## config.mk

```make
export PLATFORM = ihp-sg13g2
export DESIGN_NAME = alu_op_sequencer
export DESIGN_NICKNAME = d
export VERILOG_FILES = /design/src/rtl/alu_op_sequencer.sv
export SDC_FILE = /design/constraint.sdc
export NUM_CORES = 1
export LEC_CHECK = 0
export BUFFER_PORTS_ARGS = -buffer_cell sg13g2_buf_2
export CAP_MARGIN = 20
export CORE_MARGIN = 20
export CORE_UTILIZATION = 46
export CTS_CLUSTER_SIZE = 8
export DETAILED_ROUTE_END_ITERATION = 12
export GPL_TIMING_DRIVEN = 0
export PLACE_DENSITY_LB_ADDON = 0.15
export SLEW_MARGIN = 20
export SYNTH_ARGS = -nofsm -noshare
export SYNTH_HDL_FRONTEND = slang
export SYNTH_SLANG_ARGS = --single-unit
```

## constraint.sdc

```tcl
create_clock -name clk -period 0.95 [get_ports clk]
set_input_delay 0.095 -clock clk [delete_from_list [all_inputs] [get_ports clk]]
set_output_delay 0.095 -clock clk [all_outputs]
set_load 0.01 [all_outputs]
```

## src/rtl/alu_op_sequencer.sv

```systemverilog
// Registered ALU-op decoder with RV32M multi-cycle step sequencing.
// Optional: define ALU_SEQ_FLUSH_EN to add a pipeline flush input.
module alu_op_sequencer #(
    parameter int MUL_CYCLES = 4,
    parameter int DIV_CYCLES = 32
) (
    input  logic       clk,
    input  logic       rst_n,
`ifdef ALU_SEQ_FLUSH_EN
    input  logic       flush,
`endif
    input  logic       in_valid,
    output logic       in_ready,
    input  logic [6:0] opcode,
    input  logic [2:0] funct3,
    input  logic [6:0] funct7,
    output logic       out_valid,
    input  logic       out_ready,
    output logic [4:0] alu_op,
    output logic       md_sel,
    output logic [2:0] md_op,
    output logic       md_step,
    output logic       md_first,
    output logic       md_last,
    output logic       illegal,
    output logic       busy
);

    localparam int MAXC = (MUL_CYCLES > DIV_CYCLES) ? MUL_CYCLES : DIV_CYCLES;
    localparam int CW   = (MAXC > 1) ? $clog2(MAXC) : 1;
    localparam logic [CW-1:0] MUL_LAST = CW'(MUL_CYCLES - 1);
    localparam logic [CW-1:0] DIV_LAST = CW'(DIV_CYCLES - 1);

    typedef enum logic [1:0] {
        IDLE   = 2'd0,
        MD_RUN = 2'd1,
        HOLD   = 2'd2
    } state_t;

    state_t        state, state_n;
    logic [CW-1:0] cnt, cnt_n;
    logic [CW-1:0] lim;
    logic          is_div_q;
    logic          flush_w;
    logic          accept;
    logic          run;
    logic          at_last;

    logic [4:0]    d_alu;
    logic          d_md;
    logic          d_ill;

`ifdef ALU_SEQ_FLUSH_EN
    assign flush_w = flush;
`else
    assign flush_w = 1'b0;
`endif

    // Decode of the instruction currently presented by the decode stage
    always_comb begin
        d_alu = 5'b00000;
        d_md  = 1'b0;
        d_ill = 1'b0;
        unique case (opcode)
            7'b0010011: begin
                if ((funct3 == 3'b001 && funct7 != 7'h00) ||
                    (funct3 == 3'b101 && funct7 != 7'h00 &&
                     funct7 != 7'h20)) begin
                    d_ill = 1'b1;
                end else begin
                    d_alu = {1'b1, (funct3 == 3'b101) & funct7[5], funct3};
                end
            end
            7'b0110011: begin
                unique case (funct7)
                    7'h00: d_alu = {2'b10, funct3};
                    7'h20: begin
                        if (funct3 == 3'b000 || funct3 == 3'b101) begin
                            d_alu = {2'b11, funct3};
                        end else begin
                            d_ill = 1'b1;
                        end
                    end
                    7'h01: d_md = 1'b1;
                    default: d_ill = 1'b1;
                endcase
            end
            7'b1100011: d_alu = 5'b11000;
            7'b1100111: d_alu = 5'b10000;
            default: d_alu = 5'b00000;
        endcase
    end

    assign run      = (state == MD_RUN);
    assign lim      = is_div_q ? DIV_LAST : MUL_LAST;
    assign at_last  = (cnt == lim);
    assign in_ready = !flush_w &&
                      ((state == IDLE) || (state == HOLD && out_ready));
    assign accept   = in_valid && in_ready;

    always_comb begin
        state_n = state;
        cnt_n   = cnt;
        if (flush_w) begin
            state_n = IDLE;
            cnt_n   = '0;
        end else if (accept) begin
            state_n = d_md ? MD_RUN : HOLD;
            cnt_n   = '0;
        end else begin
            unique case (state)
                MD_RUN: begin
                    if (at_last) begin
                        state_n = HOLD;
                        cnt_n   = '0;
                    end else begin
                        cnt_n = cnt + 1'b1;
                    end
                end
                HOLD: begin
                    if (out_ready) state_n = IDLE;
                end
                default: state_n = state;
            endcase
        end
    end

    always_ff @(posedge clk or negedge rst_n) begin
        if (!rst_n) begin
            state    <= IDLE;
            cnt      <= '0;
            alu_op   <= '0;
            md_sel   <= 1'b0;
            md_op    <= '0;
            illegal  <= 1'b0;
            is_div_q <= 1'b0;
        end else begin
            state <= state_n;
            cnt   <= cnt_n;
            if (accept) begin
                alu_op   <= d_alu;
                md_sel   <= d_md;
                md_op    <= d_md ? funct3 : 3'b000;
                illegal  <= d_ill;
                is_div_q <= funct3[2];
            end
        end
    end

    assign out_valid = (state == HOLD);
    assign busy      = (state != IDLE);
    assign md_step   = run;
    assign md_first  = run && (cnt == '0);
    assign md_last   = run && at_last;

endmodule

```

## ihp-sg13g2_excerpts/config.mk

```make
# Some lines of ihp-sg13g2/config.mk
# A value set with ?= is a default, which the design's own settings replace.
export DONT_USE_CELLS += \
sg13g2_lgcp_1 \
sg13g2_sighold \
sg13g2_slgcp_1 \
sg13g2_dfrbp_2
export IO_PLACER_V ?= Metal2
export IO_PLACER_H ?= Metal3
export MIN_ROUTING_LAYER    ?= Metal2
export MAX_ROUTING_LAYER    ?= Metal5
```

## ihp-sg13g2_excerpts/tech.lef

```lef
# Some lines of ihp-sg13g2/lef/sg13g2_tech.lef
LAYER Metal2
  TYPE ROUTING ;
  DIRECTION VERTICAL ;
  PITCH 0.48 ;
  WIDTH 0.20 ;
END Metal2
LAYER Metal3
  TYPE ROUTING ;
  DIRECTION HORIZONTAL ;
  PITCH 0.42 ;
  WIDTH 0.20 ;
END Metal3
LAYER Metal4
  TYPE ROUTING ;
  DIRECTION VERTICAL ;
  PITCH 0.48 ;
  WIDTH 0.20 ;
END Metal4
LAYER Metal5
  TYPE ROUTING ;
  DIRECTION HORIZONTAL ;
  PITCH 0.42 ;
  WIDTH 0.20 ;
END Metal5
# Some lines of ihp-sg13g2/lef/sg13g2_stdcell.lef
SITE CoreSite
  CLASS CORE ;
  SIZE 0.48 BY 3.78 ;
END CoreSite
```

## ihp-sg13g2_excerpts/setRC.tcl

```tcl
# Some lines of ihp-sg13g2/setRC.tcl
# Resistance in kohm and capacitance in pF, per um of wire. Final timing uses extracted values instead.
set_layer_rc -layer Metal2 -resistance 2.53519E-03 -capacitance 1.69121E-04
set_layer_rc -layer Metal3 -resistance 1.54329E-03 -capacitance 1.82832E-04
set_layer_rc -layer Metal4 -resistance 6.31424E-04 -capacitance 1.66454E-04
set_layer_rc -layer Metal5 -resistance 6.84051E-04 -capacitance 8.57431E-05
set_wire_rc -signal -resistance 2.07259E-03 -capacitance 1.73072E-04
set_wire_rc -clock -resistance 2.48603E-03 -capacitance 1.44812E-04
```

## ihp-sg13g2_excerpts/cells.lib

```liberty
/* An excerpt, not the whole library; the values are those that the flow read. Cells: for some kinds
   of gate, the type with the most instances after synthesis of run 1. It also covers part of the
   worst setup path after layout of run 1. Delay tables are given for some arcs of that path.
   Everything else is left out. */
/* ihp-sg13g2/lib/sg13g2_stdcell_typ_1p20V_25C.lib */
library (sg13g2_stdcell_typ_1p20V_25C) {
  delay_model : table_lookup;
  capacitive_load_unit (1,pf);
  leakage_power_unit : "1pW";
  time_unit : "1ns";
  voltage_unit : "1V";
  nom_temperature : 25;
  nom_voltage : 1.2;
  operating_conditions (sg13g2_stdcell_typ_1p20V_25C) {
    process : 1;
    temperature : 25;
    voltage : 1.2;
  }
  lu_table_template (TIMING_DELAY_7x7ds1) {
    variable_1 : input_net_transition;
    variable_2 : total_output_net_capacitance;
  }
  cell (sg13g2_dfrbpq_1) {
    area : 48.9888;
    cell_leakage_power : 510.516;
    pin (Q) {
      direction : "output";
      function : "IQ";
    }
    pin (CLK) {
      direction : "input";
      capacitance : 0.00276968;
    }
    pin (D) {
      direction : "input";
      capacitance : 0.00141962;
    }
    pin (RESET_B) {
      direction : "input";
      capacitance : 0.00508666;
    }
    ff (IQ,IQN) {
      clear : "RESET_B'";
      clocked_on : "CLK";
      next_state : "D";
    }
  }
  cell (sg13g2_dfrbpq_2) {
    area : 50.8032;
    pin (Q) {
      direction : "output";
      function : "IQ";
      timing () {
        related_pin : "CLK";
        timing_sense : non_unate;
        timing_type : rising_edge;
        cell_fall (TIMING_DELAY_7x7ds1) {
          index_1 ("0.0186, 0.0966, 0.174, 0.3294, 0.6408, 1.263, 2.5074");
          index_2 ("0.001, 0.0468, 0.078, 0.1296, 0.216, 0.36, 0.6");
          values ( \
            "0.166796, 0.229169, 0.264228, 0.321604, 0.417295, 0.576601, 0.841756", \
            "0.204373, 0.266674, 0.301771, 0.359087, 0.454836, 0.614001, 0.879566", \
            "0.229688, 0.291984, 0.327085, 0.384473, 0.480137, 0.639458, 0.904642", \
            "0.266348, 0.328652, 0.363775, 0.42114, 0.516847, 0.676008, 0.941281", \
            "0.317347, 0.379652, 0.414753, 0.472102, 0.567793, 0.727, 0.992259", \
            "0.386113, 0.448498, 0.483598, 0.540978, 0.636648, 0.795895, 1.06114", \
            "0.47277, 0.535037, 0.570129, 0.627507, 0.723248, 0.882508, 1.14765" \
          );
        }
      }
    }
    pin (CLK) {
      direction : "input";
      capacitance : 0.00277906;
    }
    pin (D) {
      direction : "input";
      capacitance : 0.00142328;
    }
    pin (RESET_B) {
      direction : "input";
      capacitance : 0.00513072;
    }
    ff (IQ,IQN) {
      clear : "RESET_B'";
      clocked_on : "CLK";
      next_state : "D";
    }
  }
  cell (sg13g2_inv_1) {
    area : 5.4432;
    cell_leakage_power : 63.0032;
    pin (Y) {
      direction : "output";
      function : "!(A)";
    }
    pin (A) {
      direction : "input";
      capacitance : 0.00286745;
    }
  }
  cell (sg13g2_nand2_1) {
    area : 7.2576;
    cell_leakage_power : 81.2456;
    pin (Y) {
      direction : "output";
      function : "!(A*B)";
    }
    pin (A) {
      direction : "input";
      capacitance : 0.00288593;
    }
    pin (B) {
      direction : "input";
      capacitance : 0.00297812;
    }
  }
  cell (sg13g2_nor2_1) {
    area : 7.2576;
    cell_leakage_power : 82.9235;
    pin (Y) {
      direction : "output";
      function : "!(A+B)";
    }
    pin (A) {
      direction : "input";
      capacitance : 0.00304068;
    }
    pin (B) {
      direction : "input";
      capacitance : 0.00291906;
    }
  }
  cell (sg13g2_nor2b_2) {
    area : 12.7008;
    pin (Y) {
      direction : "output";
      function : "!(A+!B_N)";
      timing () {
        related_pin : "A";
        timing_sense : negative_unate;
        timing_type : combinational;
        cell_rise (TIMING_DELAY_7x7ds1) {
          index_1 ("0.0186, 0.0966, 0.174, 0.3294, 0.6408, 1.263, 2.5074");
          index_2 ("0.001, 0.0468, 0.078, 0.1296, 0.216, 0.36, 0.6");
          values ( \
            "0.0307219, 0.166918, 0.257092, 0.405377, 0.653767, 1.06762, 1.75655", \
            "0.0513053, 0.202243, 0.292557, 0.441398, 0.690123, 1.10406, 1.79484", \
            "0.0617032, 0.235822, 0.327424, 0.476224, 0.724669, 1.13937, 1.82792", \
            "0.0761514, 0.293664, 0.394833, 0.548381, 0.797729, 1.21153, 1.90119", \
            "0.0947806, 0.380969, 0.505954, 0.681406, 0.944173, 1.36145, 2.05083", \
            "0.118572, 0.500238, 0.662401, 0.883606, 1.19224, 1.64553, 2.34493", \
            "0.148311, 0.654464, 0.874507, 1.16672, 1.56439, 2.11179, 2.89584" \
          );
        }
      }
    }
    pin (A) {
      direction : "input";
      capacitance : 0.00567165;
    }
    pin (B_N) {
      direction : "input";
      capacitance : 0.00268047;
    }
  }
  cell (sg13g2_o21ai_1) {
    area : 9.072;
    cell_leakage_power : 126.64;
    pin (Y) {
      direction : "output";
      function : "!((A1+A2)*B1)";
      timing () {
        related_pin : "A1";
        timing_sense : negative_unate;
        timing_type : combinational;
        cell_rise (TIMING_DELAY_7x7ds1) {
          index_1 ("0.0186, 0.0966, 0.174, 0.3294, 0.6408, 1.263, 2.5074");
          index_2 ("0.001, 0.0234, 0.039, 0.0648, 0.108, 0.18, 0.3");
          values ( \
            "0.0668415, 0.223627, 0.330984, 0.508018, 0.804765, 1.29807, 2.12143", \
            "0.0953483, 0.256032, 0.363672, 0.540956, 0.837477, 1.33134, 2.15476", \
            "0.113884, 0.283765, 0.391799, 0.569293, 0.86581, 1.36012, 2.18272", \
            "0.14018, 0.334521, 0.447091, 0.626565, 0.923634, 1.41808, 2.24234", \
            "0.177062, 0.419033, 0.545726, 0.737104, 1.04045, 1.5361, 2.35958", \
            "0.230108, 0.545586, 0.69841, 0.92049, 1.25197, 1.76604, 2.59242", \
            "0.311662, 0.729801, 0.929623, 1.20332, 1.59581, 2.17108, 3.04503" \
          );
        }
      }
    }
    pin (A1) {
      direction : "input";
      capacitance : 0.00337155;
    }
    pin (A2) {
      direction : "input";
      capacitance : 0.0033406;
    }
    pin (B1) {
      direction : "input";
      capacitance : 0.00320963;
    }
  }
}
```

; The excerpt's cells in the synthesized netlist of run 1
[synth_cells_by_type]
columns = lib_cell, count, total_area_um2
row1 = dfrbpq_1, 18, 881.8
row2 = inv_1, 12, 65.3
row3 = nor2_1, 11, 79.8
row4 = nand2_1, 9, 65.3
row5 = o21ai_1, 8, 72.6
row6 = nor2b_2, 1, 12.7
row7 = types not in the excerpt (24), 64, 743.8
row8 = total, 123, 1921.3

; Slew, load and delay along the final worst setup path of run 1
; Extracted parasitics: loads include the wires, and delays are computed at the effective capacitance, not at the whole load.
[layout_path_start]
kind = reg-to-reg
launch_clock_arrival_ns = 0.1921
[layout_path_arcs]
columns = lib_cell, pins, edge_in_out, wire_delay_in_ns, input_slew_ns, load_cap_pF, cell_delay_ns, t_out_ns
row1 = dfrbpq_2, CLK -> Q, rise -> fall, 0.0000, 0.0588, 0.0154, 0.2058, 0.3978
row2 = buf_8, A -> X, fall -> fall, 0.0001, 0.0366, 0.0113, 0.0752, 0.4732
row3 = nor2b_2, A -> Y, fall -> rise, 0.0001, 0.0205, 0.0179, 0.0814, 0.5547
row4 = nand3_1, A -> Y, rise -> fall, 0.0003, 0.0888, 0.0108, 0.1308, 0.6858
row5 = o21ai_1, A1 -> Y, fall -> rise, 0.0002, 0.1162, 0.0162, 0.2109, 0.8969
row6 = a21oi_1, A2 -> Y, rise -> fall, 0.0002, 0.1919, 0.0034, 0.1073, 1.0044
row7 = nor2_1, B -> Y, fall -> rise, 0.0000, 0.0602, 0.0020, 0.0542, 1.0586
[layout_capture]
arrival_ns = 1.0586
required_ns = 1.0274
slack_ns = -0.0311

==> results of run 1 <==
==> per-layer routing <==
layer | global-route usage [%] | vias up | part of all wire (%)
Metal5 | 0 | - | 0
Metal3 | 8.41 | 16 | 40
Metal2 | 15.9 | 485 | 59
Metal4 | 0 | 0 | 0.75
Metal1 | - | 560 | -
==> kinds of logic after synthesis <==
kind of cell              synth area share [%]
buffers and inverters                     5.85
xor gates and xnor gates                  4.53
DFF                                       45.9
AOI/OAI and AO/OA                         11.0
and+or+nand+nor                           32.7
==> through the flow <==
step / TNS (ns) / util (%) / hold WS, ns / power [mW]
after CTS: -0.0757 / 63.8 / 0.0846 / 1.62
after global routing: -0.759 / 65.1 / 0.0820 / 1.71
after floorplan: 0 / - / 0.192 / 1.20
after detailed placement: -0.970 / 58.5 / 0.275 / 1.31
final: -0.0399 / 65.1 / 0.0895 / 1.64
after global placement: -0.124 / 57.8 / 0.274 / 1.30
==> synthesized netlist by cell type (2+ instances only) <==
cell      number
a21oi_1        7
a21oi_2        3
a22oi_1        3
and2_1         3
and3_1         3
dfrbpq_1      18
inv_1         12
nand2_1        9
nand2b_1       4
nand3_1        7
nand4_1        2
nor2_1        11
nor2b_1        3
nor3_1         5
nor3_2         2
nor4_1         4
nor4_2         2
o21ai_1        8
or4_1          2
xnor2_1        2
xor2_1         4
==> critical path: stages, from the launching register on <==
cell and delay (ns):
dfrbpq_2 0.21, buf_8 0.08, nor2b_2 0.08, nand3_1 0.13, o21ai_1 0.21, a21oi_1 0.11, nor2_1 0.05
==> cells in the final DEF (no fill, tap or decap), types with 4 or more instances in the layout <==
cell type  synthesis  final
nand2_1            9      7
xor2_1             4      4
buf_1              0     13
inv_1             12     13
nand2b_1           4      4
dfrbpq_1          18     15
nand3_1            7      7
nor3_2             2      5
a21oi_1            7      7
o21ai_1            8      8
buf_2              1     46
nor2_1            11     11
==> power by group <==
part / total (mW) / internal [mW] / switching (mW)
Combinational: 0.279 / 0.140 / 0.139
Clock: 0.281 / 0.111 / 0.170
Sequential: 1.08 / 1.07 / 0.0147
Total: 1.64 / 1.32 / 0.324
==> final timing paths <==
kind	startpoint	endpoint	slack (ns)
worst max-delay path	state[1]$_DFFE_PN0P_	state[1]$_DFFE_PN0P_	-0.03
worst min-delay path	in_valid	state[1]$_DFFE_PN0P_	0.09
worst max register to register	state[1]$_DFFE_PN0P_	state[1]$_DFFE_PN0P_	-0.03
worst min register to register	md_op[0]$_DFFE_PN0P_	md_op[0]$_DFFE_PN0P_	0.29
max in group asynchronous	rst_n	is_div_q$_DFFE_PN0P_	0.54
min in group asynchronous	rst_n	md_op[1]$_DFFE_PN0P_	0.10
==> final cells by class <==
cell class	count	area, µm²	share of cell area (%)
multi-input combinational	90	971	38.3
buffer	3	47.2	1.86
clock inverter	2	10.9	0.430
sequential	18	887	35.0
clock buffer	5	45.4	1.79
timing repair buffer	55	504	19.9
inverter	12	67.1	2.65
==> state kept, by name (all words and copies together), names as in the netlist <==
signal	count
md_sel	1
illegal	1
cnt	5
state	2
md_op	3
is_div_q	1
alu_op	5
==> timing repair <==
action / in CTS / in global routing
setup buffers: 12 / 4
gates resized for setup: 10 / 14
pin swaps: 5 / 10
endpoints found under the setup margin: 15 / 19
==> impl_metrics.tcl, run 1 <==
set metrics [dict create \
    place.port_buffers 36 \
    synth_top_area_cell "dfrbpq_1" \
    clockBufferDepth 2 \
    h-tree-depth 2 \
    setup_viol 2 \
    arrival_ns 1.06 \
    grtUsageTotal_pct 5.82 \
    wl_metal4_um 34 \
    final_area_mm2 0.00253 \
    critPathLaunchType "flop" \
    die_h_um 105 \
    numCtsBuffers 5 \
    drtIter0Drc 46 \
    dp.cells 163 \
    row_count 16 \
    post-route-period-util_pct 103 \
    slew_viol_final 0 \
    vias 1061 \
    rr_worst_depth 6 \
    syn_area_mm2 0.00192 \
    gp_routability_congestion 0.499 \
    yosysWarnings 1 \
    drv_fanout 0 \
    drtPass1Iterations 4 \
    crit_type "flop to flop" \
    syn_inst 123 \
    nWellTaps 0 \
    path_clk_slew_ns 0.06 \
    period_minus_slack_ns 0.981 \
    violations "negative setup slack" \
    ys_seq_area_share_pct 45.9 \
    grt_pass1_wl_um 6750 \
    die_area_mm2 0.0109 \
    worst_slack_ns -0.0311 \
    wl_per_cell_um 24.6 \
    slew_headroom_pct 90.4 \
    drcViolationCount 0 \
    wl_metal3_um 1820 \
    worstMarginPinSlew_ns 0.240 \
    ys_seq_elements 18 \
    antennaDiodeCount 0 \
    hp-class "primary input to flop" \
    worst-path-max-fanout 4 \
    synth_top_area_share_pct 45.9 \
    ioPinCount 37 \
    final_layout_size_suffix_gt1_share_pct 38.4 \
    syn_nets 144 \
    root_buffer "buf_2" \
    worst_setup_path_end_kind "flop" \
    area_growth_pct 31.8 \
    whs_path_depth 3 \
    ys.flop_type "dfrbpq_1" \
    start_util_pct 49.4 \
    cts.sink_count 18 \
    leakage_nw 96.6 \
    hold_viol_final 0 \
    coreArea_mm2 0.00389 \
    gr-total-overflow 0 \
    antenna_left 0 \
    synth_cell_types 30 \
    max-cap-violations 0 \
    hpwl_um 3310 \
    placed_area_mm2 0.00228 \
    status "finished, violations left" \
    yosys-top-cells-area "dfrbpq_1 46%, nor2_1 4.2%, o21ai_1 3.8%, inv_1 3.4%, nand2_1 3.4%" \
    instances_no_fill 185 \
    vdd_ir_drop_max_uv 5380 \
    antenna_found_initial 0 \
    skew_ns 0.00560 \
    crit_required_ns 1.03 \
    wl_metal2_um 2700 \
    fill_cells 223 \
    finalNetCount 206 \
    fmax_ghz 1.02 \
    hold_buffers 0 \
    insertion_delay_ns 0.19 \
    fp.dieW_um 105 \
    grt_pass1_vias 1064 \
    totalWireLength_um 4550 \
    rsz0062_at_grt "yes" \
    cts_tree "built" \
    grt_max_degree 9 \
    viasPerCell 5.74 \
    powerDensity_mw_per_mm2 648 \
    syn_avg_cell_area_um2 15.6 \
    place_ws_ns -0.266 \
]
Power figures use the tool's default switching activity.
==> inputs of run 2 (changes only) <==
--- a/config.mk
+++ b/config.mk
@@ -7,10 +7,10 @@
 export LEC_CHECK = 0
 export BUFFER_PORTS_ARGS = -buffer_cell sg13g2_buf_2
 export CAP_MARGIN = 20
-export CORE_MARGIN = 20
-export CORE_UTILIZATION = 46
+export CORE_AREA = 20 20 83 86
 export CTS_CLUSTER_SIZE = 8
 export DETAILED_ROUTE_END_ITERATION = 12
+export DIE_AREA = 0 0 103 106
 export GPL_TIMING_DRIVEN = 0
 export PLACE_DENSITY_LB_ADDON = 0.15
 export SLEW_MARGIN = 20
==> constraint.sdc (replaced) <==
create_clock -name clk -period 1.05 [get_ports clk]
set_input_delay 0.105 -clock clk [delete_from_list [all_inputs] [get_ports clk]]
set_output_delay 0.105 -clock clk [all_outputs]
set_load 0.01 [all_outputs]
==> run 2 against run 1 <==
Against the previous run: cell area down 6.0%; hold slack better by 0.020 ns; critical path depth unchanged; setup slack better by 0.11 ns; the run now ends clean; largest power group unchanged.
==> impl_metrics.tcl, run 2 (synthesis results as in run 1) <==
set metrics [dict create \
    die_area_mm2 0.0109 \
    crit_type "flop to flop" \
    antenna_found_initial 0 \
    instances_no_fill 174 \
    crit_required_ns 1.12 \
    gp_routability_congestion 0.529 \
    final_layout_size_suffix_gt1_share_pct 33.3 \
    root_buffer "buf_2" \
    path_clk_slew_ns 0.05 \
    seqCellArea_um2 882 \
    grt_pass1_wl_um 6100 \
    placed_area_mm2 0.00228 \
    arrival_ns 1.04 \
    hold_ws_ns 0.109 \
    antennaDiodeCount 0 \
    totalWireLength_um 3930 \
    skew_ns 0.00938 \
    drv_fanout 0 \
    row_count 16 \
    tns_ns 0 \
    area_growth_pct 23.9 \
    finalNetCount 195 \
    worst-path-max-fanout 5 \
    grt_pass1_vias 1037 \
    numCtsBuffers 5 \
    grtUsageTotal_pct 5.18 \
    grt_max_degree 9 \
    cts.sink_count 18 \
    multi_input_area_um2 942 \
    hp-class "primary input to flop" \
    rsz0062_at_grt "no" \
    wl_per_cell_um 22.6 \
    layout_commonest_cell "buf_2" \
    post-route-period-util_pct 92.9 \
    status "finished, final reports clean" \
    fill_cells 208 \
    dp.cells 164 \
    vdd_ir_drop_max_uv 2210 \
    period_minus_slack_ns 0.975 \
    leakage_nw 99.3 \
    fp.dieW_um 103 \
    powerDensity_mw_per_mm2 599 \
    reg_top3 "alu_op: 5 flops, cnt: 5 flops, md_op: 3 flops" \
    slew_viol_final 0 \
    antenna_left 0 \
    place.port_buffers 36 \
    ioPinCount 37 \
    setup_viol 0 \
    drtPass1Iterations 4 \
    hold_buffers 0 \
    coreArea_mm2 0.00377 \
    drcViolationCount 0 \
    h-tree-depth 2 \
    vias 977 \
    hpwl_um 3150 \
    critPathLaunchType "flop" \
    nWellTaps 0 \
    cts_tree "built" \
    max-cap-violations 0 \
    final_area_mm2 0.00238 \
    start_util_pct 50.9 \
    finish.utilization_pct 63.1 \
    worst_setup_path_end_kind "flop" \
    gr-total-overflow 0 \
    viasPerCell 5.61 \
    die_h_um 106 \
    drtIter0Drc 59 \
    slew_headroom_pct 90.9 \
    mostFrequentLayoutCells "44 x buf_2, 18 x dfrbpq_1, 14 x inv_1" \
    insertion_delay_ns 0.19 \
    worstMarginPinSlew_ns 0.229 \
    hold_viol_final 0 \
    clockBufferDepth 2 \
    fmax_ghz 1.03 \
]
==> run 2: cell count changes in the layout (fill, tap and decap cells not counted), moves of 2 or more <==
cell / change
dfrbpq_1: +3
nand2_2: -2
buf_2: -2
nand2_1: +2
buf_1: -7
dfrbpq_2: -3
buf_8: -2
==> run 2: layer usage <==
metal / global-route usage (%) / vias up / share of wire (%) / wire [µm]
Metal1: - / 540 / - / -
Metal5: 0 / - / 0 / 0
Metal3: 8.79 / 13 / 46 / 1800
Metal4: 0 / 0 / 0.99 / 39
Metal2: 12.5 / 424 / 53 / 2090
==> run 2: final timing paths <==
| check | from | end | slack, ns | cells after the start |
|---|---|---|---|---|
| hold reg to reg | md_op[1]$_DFFE_PN0P_ | md_op[1]$_DFFE_PN0P_ | 0.30 | 2 |
| max in group asynchronous | rst_n | cnt[4]$_DFFE_PN0P_ | 0.47 | 3 |
| hold / removal | in_valid | state[1]$_DFFE_PN0P_ | 0.11 | 3 |
| min in group asynchronous | rst_n | illegal$_DFFE_PN0P_ | 0.28 | 2 |
| setup reg to reg | state[1]$_DFFE_PN0P_ | alu_op[0]$_DFFE_PN0P_ | 0.07 | 6 |
| setup / recovery | state[1]$_DFFE_PN0P_ | alu_op[0]$_DFFE_PN0P_ | 0.07 | 6 |
==> run 2: metrics by stage <==
step	setup WS [ns]	total power, mW
after global routing	0.0119	1.48
after CTS	0.0186	1.44
after floorplan	0.152	1.09
after detailed placement	-0.00507	1.19
final	0.0745	1.43
after global placement	0.0751	1.18
==> run 2: cell type report <==
class / count / share of cell area (%)
multi-input combinational: 90 / 39.6
sequential: 18 / 37.0
timing repair buffer: 44 / 16.3
inverter: 12 / 2.74
buffer: 3 / 1.98
clock buffer: 5 / 1.91
clock inverter: 2 / 0.457
==> run 2: worst max-delay path, stage by stage, from the launching register on <==
cell and delay (ns):
dfrbpq_1 0.22, nand2b_1 0.08, and3_1 0.17, buf_8 0.09, nand2_2 0.06, or4_1 0.20, nand3_1 0.04
==> run 2: repair_timing <==
action,in CTS,in global routing
pin swaps,1,1
gates resized for setup,0,4
setup endpoints to repair,1,8
cloned,0,0
setup buffers,1,2
==> run 2: report_power, final <==
group	total, mW	switching, mW	internal, mW
Sequential	0.977	0.0138	0.963
Clock	0.252	0.151	0.100
Combinational	0.199	0.106	0.0922
==> inputs of run 3 (changes only) <==
--- a/config.mk
+++ b/config.mk
@@ -5,7 +5,7 @@
 export SDC_FILE = /design/constraint.sdc
 export NUM_CORES = 1
 export LEC_CHECK = 0
-export BUFFER_PORTS_ARGS = -buffer_cell sg13g2_buf_2
+export BUFFER_PORTS_ARGS = -buffer_cell sg13g2_buf_1
 export CAP_MARGIN = 20
 export CORE_AREA = 20 20 83 86
 export CTS_CLUSTER_SIZE = 8
==> run 3 against run 2 <==
Against the previous run: cell count is the same; total power shrank 0.65%; largest cell class unchanged; critical path depth shrank 2; clock power is essentially flat; wire length grew 2.0%; combinational power shrank 8%; critical path type is now flop to primary output; setup slack gained 0.0089 ns.
==> impl_metrics.tcl, run 3 (synthesis results as in run 1) <==
set metrics [dict create \
    worstMarginPinSlew_ns 0.229 \
    grt_max_degree 9 \
    cts.sink_count 18 \
    pwr-share-comb_pct 13.0 \
    p_seq_share_pct 69.1 \
    arrival_ns 0.86 \
    p_switching_mw 0.276 \
    vdd_ir_drop_max_uv 4260 \
    crit_required_ns 0.94 \
    grt_pass1_wl_um 6290 \
    rsz0062_at_grt "no" \
    insertion_delay_ns 0.19 \
    slew_viol_final 0 \
    worst_slack_ns 0.0835 \
    row_count 16 \
    cp_slowest_cell "dfrbpq_1" \
    path_clk_slew_ns 0.05 \
    die_area_mm2 0.0109 \
    leakage_nw 95.5 \
    hpwl_um 3270 \
    root_buffer "buf_2" \
    gr-total-overflow 0 \
    start_util_pct 50.9 \
    coreArea_mm2 0.00377 \
    dp.cells 164 \
    clockBufferDepth 2 \
    powerDensity_mw_per_mm2 612 \
    hold_ws_ns 0.132 \
    viasPerCell 5.57 \
    place.port_buffers 36 \
    ioPinCount 37 \
    wl_metal4_um 31 \
    status "finished, final reports clean" \
    fp.dieW_um 103 \
    skew_ns 0.00491 \
    totalWireLength_um 4010 \
    post-route-period-util_pct 92.1 \
    worst-path-max-fanout 4 \
    grt_pass1_vias 1050 \
    p_int_mw 1.14 \
    max-cap-violations 0 \
    fmax_ghz 1.03 \
    setup_viol 0 \
    switching_share_pct 19.5 \
    slew_headroom_pct 90.8 \
    wl_metal2_um 2160 \
    cts_tree "built" \
    antenna_found_initial 0 \
    hold_buffers 0 \
    antenna_left 0 \
    drv_fanout 0 \
    crit_family "simple AND/OR/NAND/NOR gates" \
    nWellTaps 0 \
    crit_type "flop to primary output" \
    hold_viol_final 0 \
    hp-class "primary input to flop" \
    drcViolationCount 0 \
    final_layout_size_suffix_gt1_share_pct 13.2 \
    vias 970 \
    wl_per_cell_um 23.0 \
    die_h_um 106 \
    rrSetupSlack_ns 0.08 \
    total_power_mw 1.42 \
    cpPeakStageDelay_ns 0.22 \
    finalNetCount 195 \
    antennaDiodeCount 0 \
    reg_top3 "alu_op: 5 flops, cnt: 5 flops, md_op: 3 flops" \
    mostFrequentLayoutCells "42 x buf_1, 17 x dfrbpq_1, 14 x inv_1" \
    area_growth_pct 20.6 \
    grtUsageTotal_pct 5.35 \
    wl_metal3_um 1810 \
    place_ws_ns -0.0112 \
    gp_routability_congestion 0.529 \
    period_minus_slack_ns 0.967 \
    h-tree-depth 2 \
    drtPass1Iterations 4 \
    tns_ns 0 \
    drtIter0Drc 55 \
    p_clk_share_pct 17.9 \
    instances_no_fill 174 \
    crit_chain "nor2b_2 > nand3_1 > nor2_1 > buf_1" \
    critPathLaunchType "flop" \
    worst_setup_path_end_kind "primary output" \
    layout_commonest_cell "buf_1" \
    crit_buf_inv 1 \
    numCtsBuffers 5 \
]
run 3: cell types whose count changed in the layout (fill, tap and decap cells not counted):
cell and change:
buf_1 +36, dfrbpq_2 +1, buf_2 -36, dfrbpq_1 -1
run 3: final cells by class:
type	count	area (µm²)
inverter	12	65.3
fill	232	1460
multi-input combinational	90	942
clock inverter	2	10.9
buffer	3	47.2
timing repair buffer	44	323
clock buffer	5	45.4
sequential	18	884
run 3: metrics by stage:
stage                     util [%]  instance area, µm²
after floorplan                  -                1920
after detailed placement      58.8                2220
after global placement        57.8                2180
final                         61.4                2320
after global routing          61.4                2320
after CTS                     60.5                2280
run 3: final timing paths:
kind | startpoint | end | cells past startpoint
max | state[0]$_DFFE_PN0P_ | md_last | 4
min | in_valid | state[1]$_DFFE_PN0P_ | 3
max reg2reg | state[0]$_DFFE_PN0P_ | state[1]$_DFFE_PN0P_ | 5
min reg2reg | md_op[2]$_DFFE_PN0P_ | md_op[2]$_DFFE_PN0P_ | 2
max in group asynchronous | rst_n | cnt[4]$_DFFE_PN0P_ | 3
min in group asynchronous | rst_n | illegal$_DFFE_PN0P_ | 2
run 3: timing repair:
action	in CTS	in global routing
resized for setup	0	5
cloned	0	0
pin swaps	1	0
setup buffers	1	2
setup endpoints to repair	1	12
run 3: power by group through the flow:
stage               logic (mW)  registers (mW)  clock network, mW
global route             0.208           0.979              0.292
floorplan               0.0920           0.995                  0
CTS                      0.184           0.977              0.262
detailed placement       0.181           0.993                  0
global placement         0.171           0.992                  0
finish                   0.184           0.979              0.254
run 3: worst min-delay path, cell delays in order:
cell	delay, ns
buf_1	0.08
a21oi_2	0.07
nor2_1	0.03
run 3: metal layers:
metal | GRT usage (%) | part of all wire, % | vias up
Metal5 | 0 | 0 | -
Metal4 | 0 | 0.77 | 0
Metal2 | 13.6 | 54 | 425
Metal1 | - | - | 537
Metal3 | 8.56 | 45 | 8
